`src/rtl/usr_pkg.sv`:
```
// Shared definitions for universal_shift_reg_n: mode codes and FSM states.
package usr_pkg;

    localparam logic [2:0] USR_NOP  = 3'b000;
    localparam logic [2:0] USR_SHR  = 3'b001;
    localparam logic [2:0] USR_SHL  = 3'b010;
    localparam logic [2:0] USR_LOAD = 3'b011;
    localparam logic [2:0] USR_ROR  = 3'b100;
    localparam logic [2:0] USR_ROL  = 3'b101;
    localparam logic [2:0] USR_ASR  = 3'b110;

    typedef enum logic {
        ST_IDLE  = 1'b0,
        ST_SHIFT = 1'b1
    } usr_state_e;

endpackage

```
`src/rtl/usr_shift_step.sv`:
```
// Combinational single-bit step of a universal shifter.
// Non-shift modes pass the value through and report a zero shifted-out bit.
module usr_shift_step
    import usr_pkg::*;
#(
    parameter int WIDTH = 8
) (
    input  logic [WIDTH-1:0] val,
    input  logic [2:0]       mode,
    input  logic             msb_in,
    input  logic             lsb_in,
    output logic [WIDTH-1:0] nxt,
    output logic             out_bit
);

    // One step of the selected operation; out_bit is the bit leaving the register.
    always_comb begin
        nxt     = val;
        out_bit = 1'b0;
        case (mode)
            USR_SHR: begin nxt = {msb_in, val[WIDTH-1:1]};       out_bit = val[0];       end
            USR_SHL: begin nxt = {val[WIDTH-2:0], lsb_in};       out_bit = val[WIDTH-1]; end
            USR_ROR: begin nxt = {val[0], val[WIDTH-1:1]};       out_bit = val[0];       end
            USR_ROL: begin nxt = {val[WIDTH-2:0], val[WIDTH-1]}; out_bit = val[WIDTH-1]; end
            USR_ASR: begin nxt = {val[WIDTH-1], val[WIDTH-1:1]}; out_bit = val[0];       end
            default: ;
        endcase
    end

endmodule

```
`src/rtl/universal_shift_reg_n.sv`:
```
// WIDTH-bit universal shift register with load/shift/rotate/arith-shift.
// Multi-bit shifts advance one bit per clock under start/busy/done.
// Optional macro USR_CARRY_EN adds a carry output holding the last bit shifted out.
module universal_shift_reg_n
    import usr_pkg::*;
#(
    parameter int WIDTH = 8,
    localparam int CNT_W = $clog2(WIDTH + 1)
) (
    input  logic             clk,
    input  logic             rst,
    input  logic             start,
    input  logic [2:0]       mode,
    input  logic [CNT_W-1:0] amt,
    input  logic [WIDTH-1:0] i_par,
    input  logic             msb_in,
    input  logic             lsb_in,
    output logic [WIDTH-1:0] a_par,
    output logic             busy,
`ifdef USR_CARRY_EN
    output logic             done,
    output logic             carry
`else
    output logic             done
`endif
);

    usr_state_e       state_q, state_d;
    logic [2:0]       mode_q, mode_d;
    logic [CNT_W-1:0] rem_q, rem_d;
    logic [WIDTH-1:0] a_q, a_d;
    logic             done_q, done_d;
    logic [WIDTH-1:0] step_nxt;
    logic             step_cout;
    logic [CNT_W-1:0] amt_clamped;

    // The step unit only ever runs the latched mode of the command in flight.
    usr_shift_step #(.WIDTH(WIDTH)) u_step (
        .val     (a_q),
        .mode    (mode_q),
        .msb_in  (msb_in),
        .lsb_in  (lsb_in),
        .nxt     (step_nxt),
        .out_bit (step_cout)
    );

    assign amt_clamped = (amt > CNT_W'(WIDTH)) ? CNT_W'(WIDTH) : amt;

`ifdef USR_CARRY_EN
    logic carry_q, carry_d;
`else
    wire unused_cout = step_cout;
`endif

    // Next-state: command acceptance in IDLE, one step per edge in SHIFT.
    always_comb begin
        state_d = state_q;
        mode_d  = mode_q;
        rem_d   = rem_q;
        a_d     = a_q;
        done_d  = 1'b0;
`ifdef USR_CARRY_EN
        carry_d = carry_q;
`endif
        case (state_q)
            ST_IDLE: begin
                if (start) begin
                    case (mode)
                        USR_LOAD: begin
                            a_d    = i_par;
                            done_d = 1'b1;
`ifdef USR_CARRY_EN
                            carry_d = 1'b0;
`endif
                        end
                        USR_SHR, USR_SHL, USR_ROR, USR_ROL, USR_ASR: begin
                            if (amt == '0) begin
                                done_d = 1'b1;
                            end else begin
                                mode_d  = mode;
                                rem_d   = amt_clamped;
                                state_d = ST_SHIFT;
                            end
                        end
                        default: done_d = 1'b1;
                    endcase
                end
            end
            ST_SHIFT: begin
                a_d   = step_nxt;
                rem_d = rem_q - CNT_W'(1);
`ifdef USR_CARRY_EN
                carry_d = step_cout;
`endif
                if (rem_q == CNT_W'(1)) begin
                    state_d = ST_IDLE;
                    done_d  = 1'b1;
                end
            end
            default: state_d = ST_IDLE;
        endcase
    end

    // State registers; reset aborts any command in progress.
    always_ff @(posedge clk) begin
        if (rst) begin
            state_q <= ST_IDLE;
            mode_q  <= USR_NOP;
            rem_q   <= '0;
            a_q     <= '0;
            done_q  <= 1'b0;
`ifdef USR_CARRY_EN
            carry_q <= 1'b0;
`endif
        end else begin
            state_q <= state_d;
            mode_q  <= mode_d;
            rem_q   <= rem_d;
            a_q     <= a_d;
            done_q  <= done_d;
`ifdef USR_CARRY_EN
            carry_q <= carry_d;
`endif
        end
    end

    assign a_par = a_q;
    assign busy  = (state_q == ST_SHIFT);
    assign done  = done_q;
`ifdef USR_CARRY_EN
    assign carry = carry_q;
`endif

endmodule
```
`config.mk`:
```
export PLATFORM = ihp-sg13g2
export DESIGN_NAME = universal_shift_reg_n
export DESIGN_NICKNAME = d
export VERILOG_FILES = /design/src/rtl/usr_pkg.sv /design/src/rtl/usr_shift_step.sv /design/src/rtl/universal_shift_reg_n.sv
export SDC_FILE = /design/constraint.sdc
export NUM_CORES = 1
export LEC_CHECK = 0
export BUFFER_PORTS_ARGS = -buffer_cell sg13g2_buf_2
export CAP_MARGIN = 40
export CORE_AREA = 22 22 85 88
export CTS_BUF_LIST = sg13g2_buf_8
export DETAILED_ROUTE_END_ITERATION = 12
export DIE_AREA = 0 0 107 110
export GPL_TIMING_DRIVEN = 0
export PLACE_DENSITY = 0.82
export SLEW_MARGIN = 20
export SYNTH_ARGS = -nofsm -noshare
export SYNTH_HDL_FRONTEND = slang
export SYNTH_SLANG_ARGS = --single-unit
```
`constraint.sdc`:
```
create_clock -name clk -period 2.3 [get_ports clk]
set_clock_uncertainty 0.05 [all_clocks]
set_input_delay 0.345 -clock clk [delete_from_list [all_inputs] [get_ports clk]]
set_output_delay 0.345 -clock clk [all_outputs]
set_load 0.02 [all_outputs]
```
==> insert_results.sql, run 1 <==
INSERT INTO impl_metrics (metric_group, metric, value, unit) VALUES
('worst_setup_path', 'r2r.worst_path.cells', '8', ''),
('worst_setup_path', 'cpLargestDelayFamily', 'buffers and inverters', ''),
('worst_setup_path', 'crit_path_cell_trace', 'buf_8 > buf_1 > nand2b_2 > or3_1 > buf_2 > buf_1 > a21oi_1 > a21o_1', ''),
('sta', 'number_of_max_fanout_violations_in_the_final_report', '0', ''),
('sta', 'setup-violations-final', '0', ''),
('global_routing', 'wire_length_of_the_first_global_routing_pass', '7502', 'um'),
('finish', 'fill_cells', '212', ''),
('global_routing', 'overflow', '0', ''),
('cts', 'clk_transition_reported_paths', '0.03', 'ns'),
('worst_setup_path', 'critical_path_required', '2.27', 'ns'),
('die', 'ioPinCount', '30', ''),
('worst_setup_path', 'cp-end-kind', 'flip-flop', ''),
('hold_path', 'worst_hold_path.num_cells', '2', ''),
('global_routing', 'globalRouteTotalUtil', '0.05751', ''),
('worst_setup_path', 'path_buf_inv', '4', ''),
('status', 'outcome', 'finished, final reports clean', ''),
('finish', 'syn2layout_area_growth', '26.98', '%'),
('global_routing', 'number_of_global_route_vias_before_repair', '1272', ''),
('cts', 'post_cts_hold_buffer_count', '0', ''),
('detailed_routing', 'drt-pass1-iter-count', '4', ''),
('die', 'start_util', '0.5375', ''),
('sta', 'final_min_period_over_clock_period', '0.6292', ''),
('detailed_routing', 'vias_per_cell', '6.081', ''),
('finish', 'final_layout_size_suffix_gt1_frac', '0.1896', ''),
('cts', 'cts.repair.resized', '0', ''),
('power', 'internal_power', '0.0006505', 'W'),
('detailed_routing', 'drt.antenna.violating_nets', '0', ''),
('finish', 'multiInputGateArea', '1198', 'um^2'),
('detailed_routing', 'metal4WireLength', '205', 'um'),
('detailed_routing', 'detail_route.wl_per_cell', '22.50', 'um'),
('die', 'die-height', '110', 'um'),
('power', 'share_comb_of_total_power', '0.159', ''),
('sta', 'finalWorstPathRequiredPeriod', '1.447', 'ns'),
('global_routing', 'grt_max_degree', '9', ''),
('synth', 'synth-seq-cells', '17', ''),
('cts', 'postCtsSetupRepairBufs', '0', ''),
('sta', 'tightest_slew', '0.3188', 'ns'),
('detailed_routing', 'dr_wl_metal3', '2105', 'um'),
('detailed_routing', 'routed_wirelength', '4748', 'um'),
('synth', 'synth_area', '2172', 'um^2'),
('finish', 'mostFrequentLayoutCell', 'sg13g2_buf_2', ''),
('worst_setup_path', 'worstSetupPathDepth', '8', ''),
('finish', 'layout_common_cells', 'sg13g2_buf_2 (31), sg13g2_o21ai_1 (17), sg13g2_dfrbpq_1 (17), sg13g2_tiehi (17), sg13g2_buf_1 (16)', ''),
('die', 'taps', '0', ''),
('power', 'vdd.ir_drop.worst', '1.502', 'mV'),
('sta', 'timing.final.hold_violations', '0', ''),
('synth', 'ys.warnings.count', '1', ''),
('detailed_routing', 'detailedRoute.firstIterationViolations', '120', ''),
('power', 'power.switching_fraction', '0.2019', ''),
('hold_path', 'min-delay-path-class', 'flip-flop to flip-flop', ''),
('cts', 'clock-root-buffer', 'sg13g2_buf_8', ''),
('finish', 'finish.net_count', '230', ''),
('worst_setup_path', 'max_stage_delay', '0.18', 'ns'),
('sta', 'max_clock_freq', '691.0', 'MHz'),
('job', 'max_capacitance_violation_count', '0', ''),
('sta', 'grt_setup_unrepaired', 'no', ''),
('detailed_routing', 'remaining_drc_errors', '0', ''),
('sta', 'slew_violations', '0', ''),
('finish', 'antennaDiodeCount', '0', ''),
('synth', 'top_post_synthesis_cells_by_area', 'sg13g2_dfrbpq_1 (38%), sg13g2_o21ai_1 (7.1%), sg13g2_mux2_1 (5.0%)', ''),
('cts', 'clkLatencyLatePin', '0.14', 'ns'),
('cts', 'max-clock-path-buffers', '2', ''),
('worst_setup_path', 'timing.reg2reg.setup_slack', '0.85', 'ns'),
('synth', 'postSynthCellCount', '148', ''),
('sta', 'timing.max_slew.rel_slack', '0.8729', ''),
('detailed_routing', 'route.vias.total', '1283', ''),
('synth', 'post-synth-top-area-fraction', '0.3835', ''),
('power', 'cellLeakagePower', '92.95', 'nW'),
('worst_setup_path', 'critPathArrivalTime', '1.42', 'ns'),
('global_routing', 'antenna_found_initial', '0', ''),
('synth', 'synth_largest_area_cell', 'sg13g2_dfrbpq_1', '');
sequential cells by signal, summed over array words and instances (netlist names):
signal	flops
a_par	8
done	1
busy	1
rem_q	4
mode_q	3
power groups by stage:
stage	Clock, W	Combinational, W	Sequential (W)
after detailed placement	0	0.000127	0.000441
final	0.000248	0.000130	0.000437
after CTS	0.000255	0.000128	0.000437
after floorplan	0	0.0000793	0.000444
after global placement	0	0.000118	0.000441
after global routing	0.000266	0.000141	0.000439
layout make-up:
class,instances,area share
multi-input cells,112,0.4342
flip-flops and latches,17,0.3020
repair buffers,39,0.1217
tie cells,17,0.04474
clock buffers,5,0.04276
plain buffers,9,0.03092
inverters,9,0.01776
clock inverters,3,0.005921
synthesized netlist by cell type, drive strengths merged:
| library cell | n |
|---|---|
| a21oi | 10 |
| tiehi | 1 |
| nor3 | 3 |
| a221oi | 6 |
| o21ai | 17 |
| xnor2 | 1 |
| or2 | 5 |
| nor2 | 8 |
| nand4 | 7 |
| nor2b | 2 |
| buf | 9 |
| and2 | 3 |
| nand2b | 9 |
| a21o | 5 |
| a22oi | 1 |
| nand3b | 3 |
| dfrbpq | 17 |
| nand2 | 7 |
| or3 | 4 |
| mux2 | 6 |
| nand3 | 6 |
| or4 | 1 |
| inv | 9 |
| and4 | 3 |
| nor4 | 5 |
worst reg2reg max path: cells and delay by family, from the launching register on:
kind                   cells  stage delay [ns]
DFF                        1             0.18
AOI/OAI and AO/OA          2             0.29
and+or+nand+nor            2             0.35
buffers and inverters      4             0.46
metal layers:
metal	up-vias	global-route usage	share of wire
Metal1	663	-	-
Metal2	581	0.1426	0.51
Metal3	39	0.09268	0.44
Metal4	0	0	0.043
Metal5	-	0	0
worst paths after layout:
check	from	to
min reg2reg	a_par[3]	a_par[3]
max reg2reg	busy	a_par[6]
min	a_par[3]	a_par[3]
max	busy	a_par[6]
metrics by stage:
stage	worst slack (ns)	hold slack (ns)	cells	power [W]	instance area (um^2)
after floorplan	1.217	0.2486	164	0.0005234	2288
after global placement	1.082	0.2410	193	0.0005586	2551
after detailed placement	0.8981	0.2489	203	0.0005676	2624
after CTS	0.8738	0.2566	211	0.0008206	2758
after global routing	0.7951	0.2842	211	0.0008459	2758
final	0.8529	0.2546	211	0.0008151	2758
kinds of logic (layout without fill, tap and decap cells):
family	count (synthesis)	after routing	synth area share
and+or+nand+nor	66	66	0.3074
AOI/OAI and AO/OA	39	39	0.1871
buffers and inverters	18	65	0.06182
DFF	17	17	0.3835
muxes	6	6	0.05013
other	1	17	0.003342
xor gates and xnor gates	1	1	0.006683
Power figures use the tool's default switching activity.
==> run 2: changes to the inputs <==
--- a/config.mk
+++ b/config.mk
@@ -5,14 +5,15 @@
 export SDC_FILE = /design/constraint.sdc
 export NUM_CORES = 1
 export LEC_CHECK = 0
+export ABC_AREA = 1
 export BUFFER_PORTS_ARGS = -buffer_cell sg13g2_buf_2
 export CAP_MARGIN = 40
-export CORE_AREA = 22 22 85 88
+export CORE_AREA = 22 22 86 89
 export CTS_BUF_LIST = sg13g2_buf_8
 export DETAILED_ROUTE_END_ITERATION = 12
-export DIE_AREA = 0 0 107 110
+export DIE_AREA = 0 0 108 111
 export GPL_TIMING_DRIVEN = 0
-export PLACE_DENSITY = 0.82
+export PLACE_DENSITY = 0.79
 export SLEW_MARGIN = 20
 export SYNTH_ARGS = -nofsm -noshare
 export SYNTH_HDL_FRONTEND = slang
==> constraint.sdc (replaced) <==
create_clock -name clk -period 1.42 [get_ports clk]
set_clock_uncertainty 0.05 [all_clocks]
set_input_delay 0.213 -clock clk [delete_from_list [all_inputs] [get_ports clk]]
set_output_delay 0.213 -clock clk [all_outputs]
set_load 0.02 [all_outputs]
==> insert_results.sql, run 2 <==
INSERT INTO impl_metrics (metric_group, metric, value, unit) VALUES
('synth', 'ys.warnings.count', '1', ''),
('detailed_routing', 'drt-pass1-iter-count', '4', ''),
('die', 'start_util', '0.5272', ''),
('finish', 'final_layout_size_suffix_gt1_frac', '0.3108', ''),
('sta', 'final.setup.tns', '0', 'ns'),
('global_routing', 'grt_max_degree', '9', ''),
('power', 'cellLeakagePower', '100.6', 'nW'),
('place', 'placed_cell_area', '2584', 'um^2'),
('die', 'die_area', '11990', 'um^2'),
('die', 'taps', '0', ''),
('synth', 'yosysSeqAreaShare', '0.3851', ''),
('finish', 'fill_cells', '223', ''),
('detailed_routing', 'vias_per_cell', '5.324', ''),
('status', 'outcome', 'finished, final reports clean', ''),
('finish', 'finish.net_count', '241', ''),
('synth', 'synth_cell_type_count', '25', ''),
('power', 'netSwitchingPower', '0.0003223', 'W'),
('power', 'design_power_total', '0.001402', 'W'),
('power', 'vdd.ir_drop.worst', '5.559', 'mV'),
('die', 'die-height', '111', 'um'),
('detailed_routing', 'routed_wirelength', '4382', 'um'),
('cts', 'clk_transition_reported_paths', '0.03', 'ns'),
('sta', 'number_of_max_fanout_violations_in_the_final_report', '0', ''),
('sta', 'tightest_slew', '0.2538', 'ns'),
('sta', 'timing.final.hold_violations', '0', ''),
('synth', 'post-synth-top-area-fraction', '0.3851', ''),
('cts', 'max-clock-path-buffers', '2', ''),
('cts', 'cts_sinks', '17', ''),
('sta', 'max_clock_freq', '770.0', 'MHz'),
('cts', 'postCtsSetupRepairBufs', '0', ''),
('global_routing', 'number_of_global_route_vias_before_repair', '1207', ''),
('place', 'post-place-ws', '-0.01323', 'ns'),
('synth', 'synth.most_common_cell', 'sg13g2_nand2_1', ''),
('detailed_routing', 'remaining_drc_errors', '0', ''),
('sta', 'slew_violations', '0', ''),
('worst_setup_path', 'cp-end-kind', 'flip-flop', ''),
('job', 'max_capacitance_violation_count', '0', ''),
('power', 'share_comb_of_total_power', '0.191', ''),
('finish', 'multiInputGateArea', '1143', 'um^2'),
('place', 'dp_cells', '214', ''),
('cts', 'tritoncts_clock_tree', 'built', ''),
('finish', 'regArea', '832.8', 'um^2'),
('finish', 'layout_common_cells', 'sg13g2_buf_2 (31), sg13g2_nand2_1 (28), sg13g2_nor2_1 (18)', ''),
('global_routing', 'globalRouteTotalUtil', '0.05532', ''),
('cts', 'post_cts_hold_buffer_count', '0', ''),
('power', 'internal_power', '0.001080', 'W'),
('worst_setup_path', 'critPathArrivalTime', '1.26', 'ns'),
('cts', 'clkLatencyLatePin', '0.14', 'ns'),
('detailed_routing', 'route.vias.total', '1182', ''),
('finish', 'mostFrequentLayoutCell', 'sg13g2_buf_2', ''),
('synth', 'ys_flop_type', 'sg13g2_dfrbpq_1', ''),
('detailed_routing', 'detailedRoute.firstIterationViolations', '49', ''),
('cts', 'clock-root-buffer', 'sg13g2_buf_8', ''),
('finish', 'largest_reg_flops', '8', ''),
('sta', 'grt_setup_unrepaired', 'no', ''),
('global_routing', 'wire_length_of_the_first_global_routing_pass', '7315', 'um'),
('power', 'seq_power_share', '0.521', ''),
('power', 'pwr_density', '515.1', 'nW/um^2'),
('global_routing', 'overflow', '0', ''),
('worst_setup_path', 'timing.critical_path.fanout_max', '8', ''),
('finish', 'final-instance-count-excl-fill', '222', ''),
('synth', 'synth_area_per_cell', '13.27', 'um^2'),
('synth', 'synth-seq-cells', '17', ''),
('detailed_routing', 'drt.antenna.violating_nets', '0', ''),
('finish', 'syn2layout_area_growth', '25.84', '%'),
('global_routing', 'antenna_found_initial', '0', ''),
('cts', 'ctsHtreeMaxLevel', '2', ''),
('synth', 'synth_area', '2163', 'um^2'),
('synth', 'postSynthCellCount', '163', ''),
('synth', 'top_post_synthesis_cells_by_area', 'sg13g2_dfrbpq_1 (39%), sg13g2_nand2_1 (9.4%), sg13g2_a21oi_1 (6.7%)', ''),
('synth', 'synth_largest_area_cell', 'sg13g2_dfrbpq_1', ''),
('detailed_routing', 'detail_route.wl_per_cell', '19.74', 'um'),
('sta', 'finalWorstPathRequiredPeriod', '1.299', 'ns'),
('sta', 'timing.max_slew.rel_slack', '0.8988', ''),
('synth', 'synth_top_cells_by_count', 'sg13g2_nand2_1 (28), sg13g2_nor2_1 (18), sg13g2_dfrbpq_1 (17), sg13g2_a21oi_1 (16), sg13g2_inv_1 (12)', ''),
('worst_setup_path', 'path_class', 'flip-flop to flip-flop', ''),
('worst_setup_path', 'cp-start-kind', 'flip-flop', ''),
('place', 'finalWeightedCongestion', '0.4921', ''),
('finish', 'final_design_area_no_fill', '2722', 'um^2'),
('power', 'p_clk_frac', '0.288', ''),
('hold_path', 'min-delay-path-class', 'primary input to flip-flop', ''),
('place', 'post-dp-hpwl', '3478', 'um'),
('sta', 'setup-violations-final', '0', ''),
('die', 'ioPinCount', '30', ''),
('finish', 'antennaDiodeCount', '0', ''),
('sta', 'final_min_period_over_clock_period', '0.9146', ''),
('cts', 'cts_inserted_buffers', '5', ''),
('sta', 'post-route-worst-setup-slack', '0.1212', 'ns'),
('die', 'std_cell_rows', '17', ''),
('place', 'portBuffers', '28', ''),
('die', 'core_region_area', '4102', 'um^2'),
('worst_setup_path', 'critical_path_required', '1.38', 'ns'),
('die', 'die_w', '108', 'um'),
('power', 'power.switching_fraction', '0.2299', '');
[run 2: cell count changes in the layout (fill, tap and decap cells not counted), sizes merged, moves of 7 or more]
cell and delta:
nor2 +11, buf -8, nand2 +32, o21ai -7, inv +8, a21oi +15
[run 2: metrics by stage]
step	hold slack, ns	util
global placement	0.2654	0.6174
floorplan	0.2501	-
CTS	0.1524	0.6630
global route	0.1653	0.6634
detailed placement	0.2824	0.6298
finish	0.1565	0.6634
[run 2: layout make-up]
class / instances / area share
multi-input cells: 123 / 0.4200
flip-flops and latches: 17 / 0.3060
repair buffers: 35 / 0.1133
tie cells: 17 / 0.04533
clock buffers: 5 / 0.04333
inverters: 17 / 0.03733
plain buffers: 5 / 0.02867
clock inverters: 3 / 0.006000
[run 2: path summary, 6_finish.rpt]
| check | from | end | slack, ns | cells past startpoint |
|---|---|---|---|---|
| max reg2reg | busy | a_par[2] | 0.12 | 8 |
| max | busy | a_par[2] | 0.12 | 8 |
| min reg2reg | rem_q[1] | rem_q[1] | 0.28 | 2 |
| min | rst | a_par[7] | 0.16 | 2 |
[run 2: cell families (layout without fill, tap and decap cells)]
kind of cell	count (synthesis)	after routing	share of synthesized area
AND/OR/NAND/NOR	85	85	0.3431
other	1	17	0.003356
flip-flops	17	17	0.3851
AO/OA/AOI/OAI	38	38	0.1854
buffers and inverters	22	65	0.08306
[run 2: timing repair]
| action | 4_1_cts | 5_1_grt |
|---|---|---|
| endpoints found under the hold margin | 0 | 0 |
| pin swaps | 0 | 0 |
| setup endpoints to repair | 2 | 4 |
| resized for setup | 1 | 1 |
[run 2: layer usage]
| metal | vias up | share of wire | GRT usage | routed length, um |
|---|---|---|---|---|
| Metal1 | 652 | - | - | - |
| Metal2 | 493 | 0.59 | 0.1629 | 2588 |
| Metal3 | 37 | 0.37 | 0.06963 | 1600 |
| Metal4 | 0 | 0.044 | 0.003675 | 193 |
| Metal5 | - | 0 | 0 | 0 |
[run 2: critical path, stage by stage (launching register included)]
cell and delay, ns:
sg13g2_dfrbpq_1 0.18, sg13g2_buf_1 0.16, sg13g2_inv_2 0.09, sg13g2_o21ai_1 0.08, sg13g2_nand2_2 0.14, sg13g2_buf_8 0.11, sg13g2_buf_1 0.18, sg13g2_a21oi_2 0.10
sg13g2_a21oi_1 0.08
[run 2: power groups by stage]
| stage | sequential (W) | combinational, W | clock, W |
|---|---|---|---|
| after detailed placement | 0.000735 | 0.000262 | 0 |
| final | 0.000730 | 0.000267 | 0.000404 |
| after global placement | 0.000736 | 0.000247 | 0 |
| after CTS | 0.000730 | 0.000266 | 0.000414 |
| after global routing | 0.000734 | 0.000298 | 0.000437 |
| after floorplan | 0.000747 | 0.000165 | 0 |
==> run 3: changes to the inputs <==
--- a/config.mk
+++ b/config.mk
@@ -13,7 +13,7 @@
 export DETAILED_ROUTE_END_ITERATION = 12
 export DIE_AREA = 0 0 108 111
 export GPL_TIMING_DRIVEN = 0
-export PLACE_DENSITY = 0.79
+export PLACE_DENSITY_LB_ADDON = 0.1
 export SLEW_MARGIN = 20
 export SYNTH_ARGS = -nofsm -noshare
 export SYNTH_HDL_FRONTEND = slang
==> insert_results.sql, run 3 (synthesized netlist as in run 2, its figures left out) <==
INSERT INTO impl_metrics (metric_group, metric, value, unit) VALUES
('status', 'outcome', 'finished, final reports clean', ''),
('cts', 'cts_inserted_buffers', '5', ''),
('hold_path', 'launch_point_of_the_worst_hold_path', 'rst', ''),
('worst_setup_path', 'timing.rr.start', 'busy', ''),
('worst_setup_path', 'path_buf_inv', '4', ''),
('place', 'finalWeightedCongestion', '0.5039', ''),
('detailed_routing', 'route.vias.total', '1163', ''),
('detailed_routing', 'drt.antenna.violating_nets', '0', ''),
('die', 'start_util', '0.5272', ''),
('finish', 'final_layout_size_suffix_gt1_frac', '0.3153', ''),
('global_routing', 'overflow', '0', ''),
('sta', 'final_min_period_over_clock_period', '0.8591', ''),
('cts', 'ctsHtreeMaxLevel', '2', ''),
('cts', 'tritoncts_clock_tree', 'built', ''),
('finish', 'finish.net_count', '241', ''),
('sta', 'number_of_max_fanout_violations_in_the_final_report', '0', ''),
('worst_setup_path', 'cp-end-kind', 'flip-flop', ''),
('worst_setup_path', 'timing.rr.end', 'a_par[6]', ''),
('worst_setup_path', 'r2r.worst_path.cells', '8', ''),
('worst_setup_path', 'cpLargestDelayFamily', 'buffers and inverters', ''),
('global_routing', 'globalRouteTotalUtil', '0.05472', ''),
('global_routing', 'antenna_found_initial', '0', ''),
('detailed_routing', 'drt-pass1-iter-count', '5', ''),
('detailed_routing', 'metal4WireLength', '141', 'um'),
('finish', 'largest_reg_flops', '8', ''),
('worst_setup_path', 'timing.reg2reg.setup_slack', '0.20', 'ns'),
('cts', 'postCtsSetupRepairBufs', '0', ''),
('global_routing', 'wire_length_of_the_first_global_routing_pass', '7286', 'um'),
('detailed_routing', 'detail_route.wl_per_cell', '19.90', 'um'),
('cts', 'post_cts_hold_buffer_count', '0', ''),
('die', 'die-height', '111', 'um'),
('hold_path', 'min-delay-path-class', 'primary input to flip-flop', ''),
('die', 'std_cell_rows', '17', ''),
('worst_setup_path', 'cpMaxStageDelayCell', 'sg13g2_dfrbpq_1', ''),
('job', 'max_capacitance_violation_count', '0', ''),
('finish', 'antennaDiodeCount', '0', ''),
('cts', 'cts_sinks', '17', ''),
('die', 'die_area', '11990', 'um^2'),
('place', 'portBuffers', '28', ''),
('detailed_routing', 'routed_wirelength', '4417', 'um'),
('sta', 'final.setup.tns', '0', 'ns'),
('sta', 'setup-violations-final', '0', ''),
('hold_path', 'min_delay_worst_endpoint', 'rem_q[2]', ''),
('detailed_routing', 'detailedRoute.firstIterationViolations', '75', ''),
('cts', 'clkLatencyLatePin', '0.14', 'ns'),
('global_routing', 'grt_max_degree', '9', ''),
('sta', 'timing.max_slew.rel_slack', '0.8847', ''),
('cts', 'clk_transition_reported_paths', '0.03', 'ns'),
('worst_setup_path', 'path_class', 'flip-flop to flip-flop', ''),
('die', 'core_region_area', '4102', 'um^2'),
('sta', 'tightest_slew', '0.2890', 'ns'),
('global_routing', 'number_of_global_route_vias_before_repair', '1172', ''),
('power', 'pwr_density', '513.3', 'nW/um^2'),
('sta', 'finalWorstPathRequiredPeriod', '1.220', 'ns'),
('detailed_routing', 'vias_per_cell', '5.239', ''),
('power', 'vdd.ir_drop.worst', '5.964', 'mV'),
('place', 'dp_cells', '214', ''),
('die', 'die_w', '108', 'um'),
('sta', 'max_clock_freq', '819.8', 'MHz'),
('finish', 'mostFrequentLayoutCell', 'sg13g2_buf_2', ''),
('sta', 'grt_setup_unrepaired', 'no', ''),
('detailed_routing', 'wirelength_metal2', '2528', 'um'),
('worst_setup_path', 'critical_path_required', '1.39', 'ns'),
('place', 'post-dp-hpwl', '3573', 'um'),
('die', 'ioPinCount', '30', ''),
('worst_setup_path', 'critPathArrivalTime', '1.19', 'ns'),
('power', 'cellLeakagePower', '96.71', 'nW'),
('detailed_routing', 'remaining_drc_errors', '0', ''),
('finish', 'syn2layout_area_growth', '25.92', '%'),
('finish', 'final-instance-count-excl-fill', '222', ''),
('cts', 'max-clock-path-buffers', '2', ''),
('detailed_routing', 'dr_wl_metal3', '1748', 'um'),
('sta', 'slew_violations', '0', ''),
('die', 'taps', '0', ''),
('worst_setup_path', 'crit_path_cell_trace', 'buf_2 > inv_2 > o21ai_1 > nand2_2 > buf_8 > buf_1 > a21oi_2 > a21oi_1', ''),
('sta', 'timing.final.hold_violations', '0', ''),
('worst_setup_path', 'timing.critical_path.fanout_max', '8', ''),
('cts', 'clock-root-buffer', 'sg13g2_buf_8', ''),
('finish', 'layout_common_cells', 'sg13g2_buf_2 (32), sg13g2_nand2_1 (28), sg13g2_nor2_1 (18)', ''),
('worst_setup_path', 'cp-start-kind', 'flip-flop', ''),
('hold_path', 'worst_hold_path.num_cells', '2', ''),
('worst_setup_path', 'max_stage_delay', '0.18', 'ns');
## run 3: cell count changes in the layout (fill, tap and decap cells not counted)
cell          change
sg13g2_buf_1      -1
sg13g2_buf_2      +1
## run 3: stage by stage
step	total power (W)	cell area, um^2	worst slack [ns]	hold slack, ns	util
after detailed placement	0.0009994	2584	0.0004728	0.2720	0.6298
after global placement	0.0009831	2533	0.3427	0.2642	0.6174
after floorplan	0.0009119	2279	0.4697	0.2501	-
after global routing	0.001466	2723	0.05226	0.1560	0.6639
final	0.001398	2723	0.2001	0.1467	0.6639
after CTS	0.001408	2720	0.06283	0.1427	0.6630
## run 3: cell type report
cell class | count | area (um^2)
timing repair buffer | 35 | 310.3
multi-input combinational | 123 | 1143
inverter | 17 | 101.6
clock inverter | 3 | 16.33
tie | 17 | 123.4
clock buffer | 5 | 117.9
buffer | 5 | 78.02
fill | 243 | 1379
sequential | 17 | 832.8
## run 3: layer usage
layer   track usage  part of all wire
Metal3      0.07548              0.40
Metal4     0.002042             0.032
Metal2       0.1535              0.57
Metal5            0                 0
## run 3: report_power, final
part,total (W),switching (W),internal [W]
Sequential,0.000730,0.0000225,0.000707
Combinational,0.000266,0.000158,0.000108
Clock,0.000402,0.000137,0.000265
## run 3: repair_timing
action	in CTS	in global routing
hold endpoints to repair	0	0
setup endpoints to repair	3	7
resized for setup	1	2
## run 3: worst max path at each step
stage	startpoint	end	slack [ns]	cells after the start
after detailed placement	busy	rem_q[0]	0.0005	8
after global placement	mode[2]	a_par[4]	0.34	8
after global routing	busy	done	0.05	8
final	busy	a_par[6]	0.20	8
after floorplan	busy	a_par[5]	0.47	6
after CTS	busy	done	0.06	8
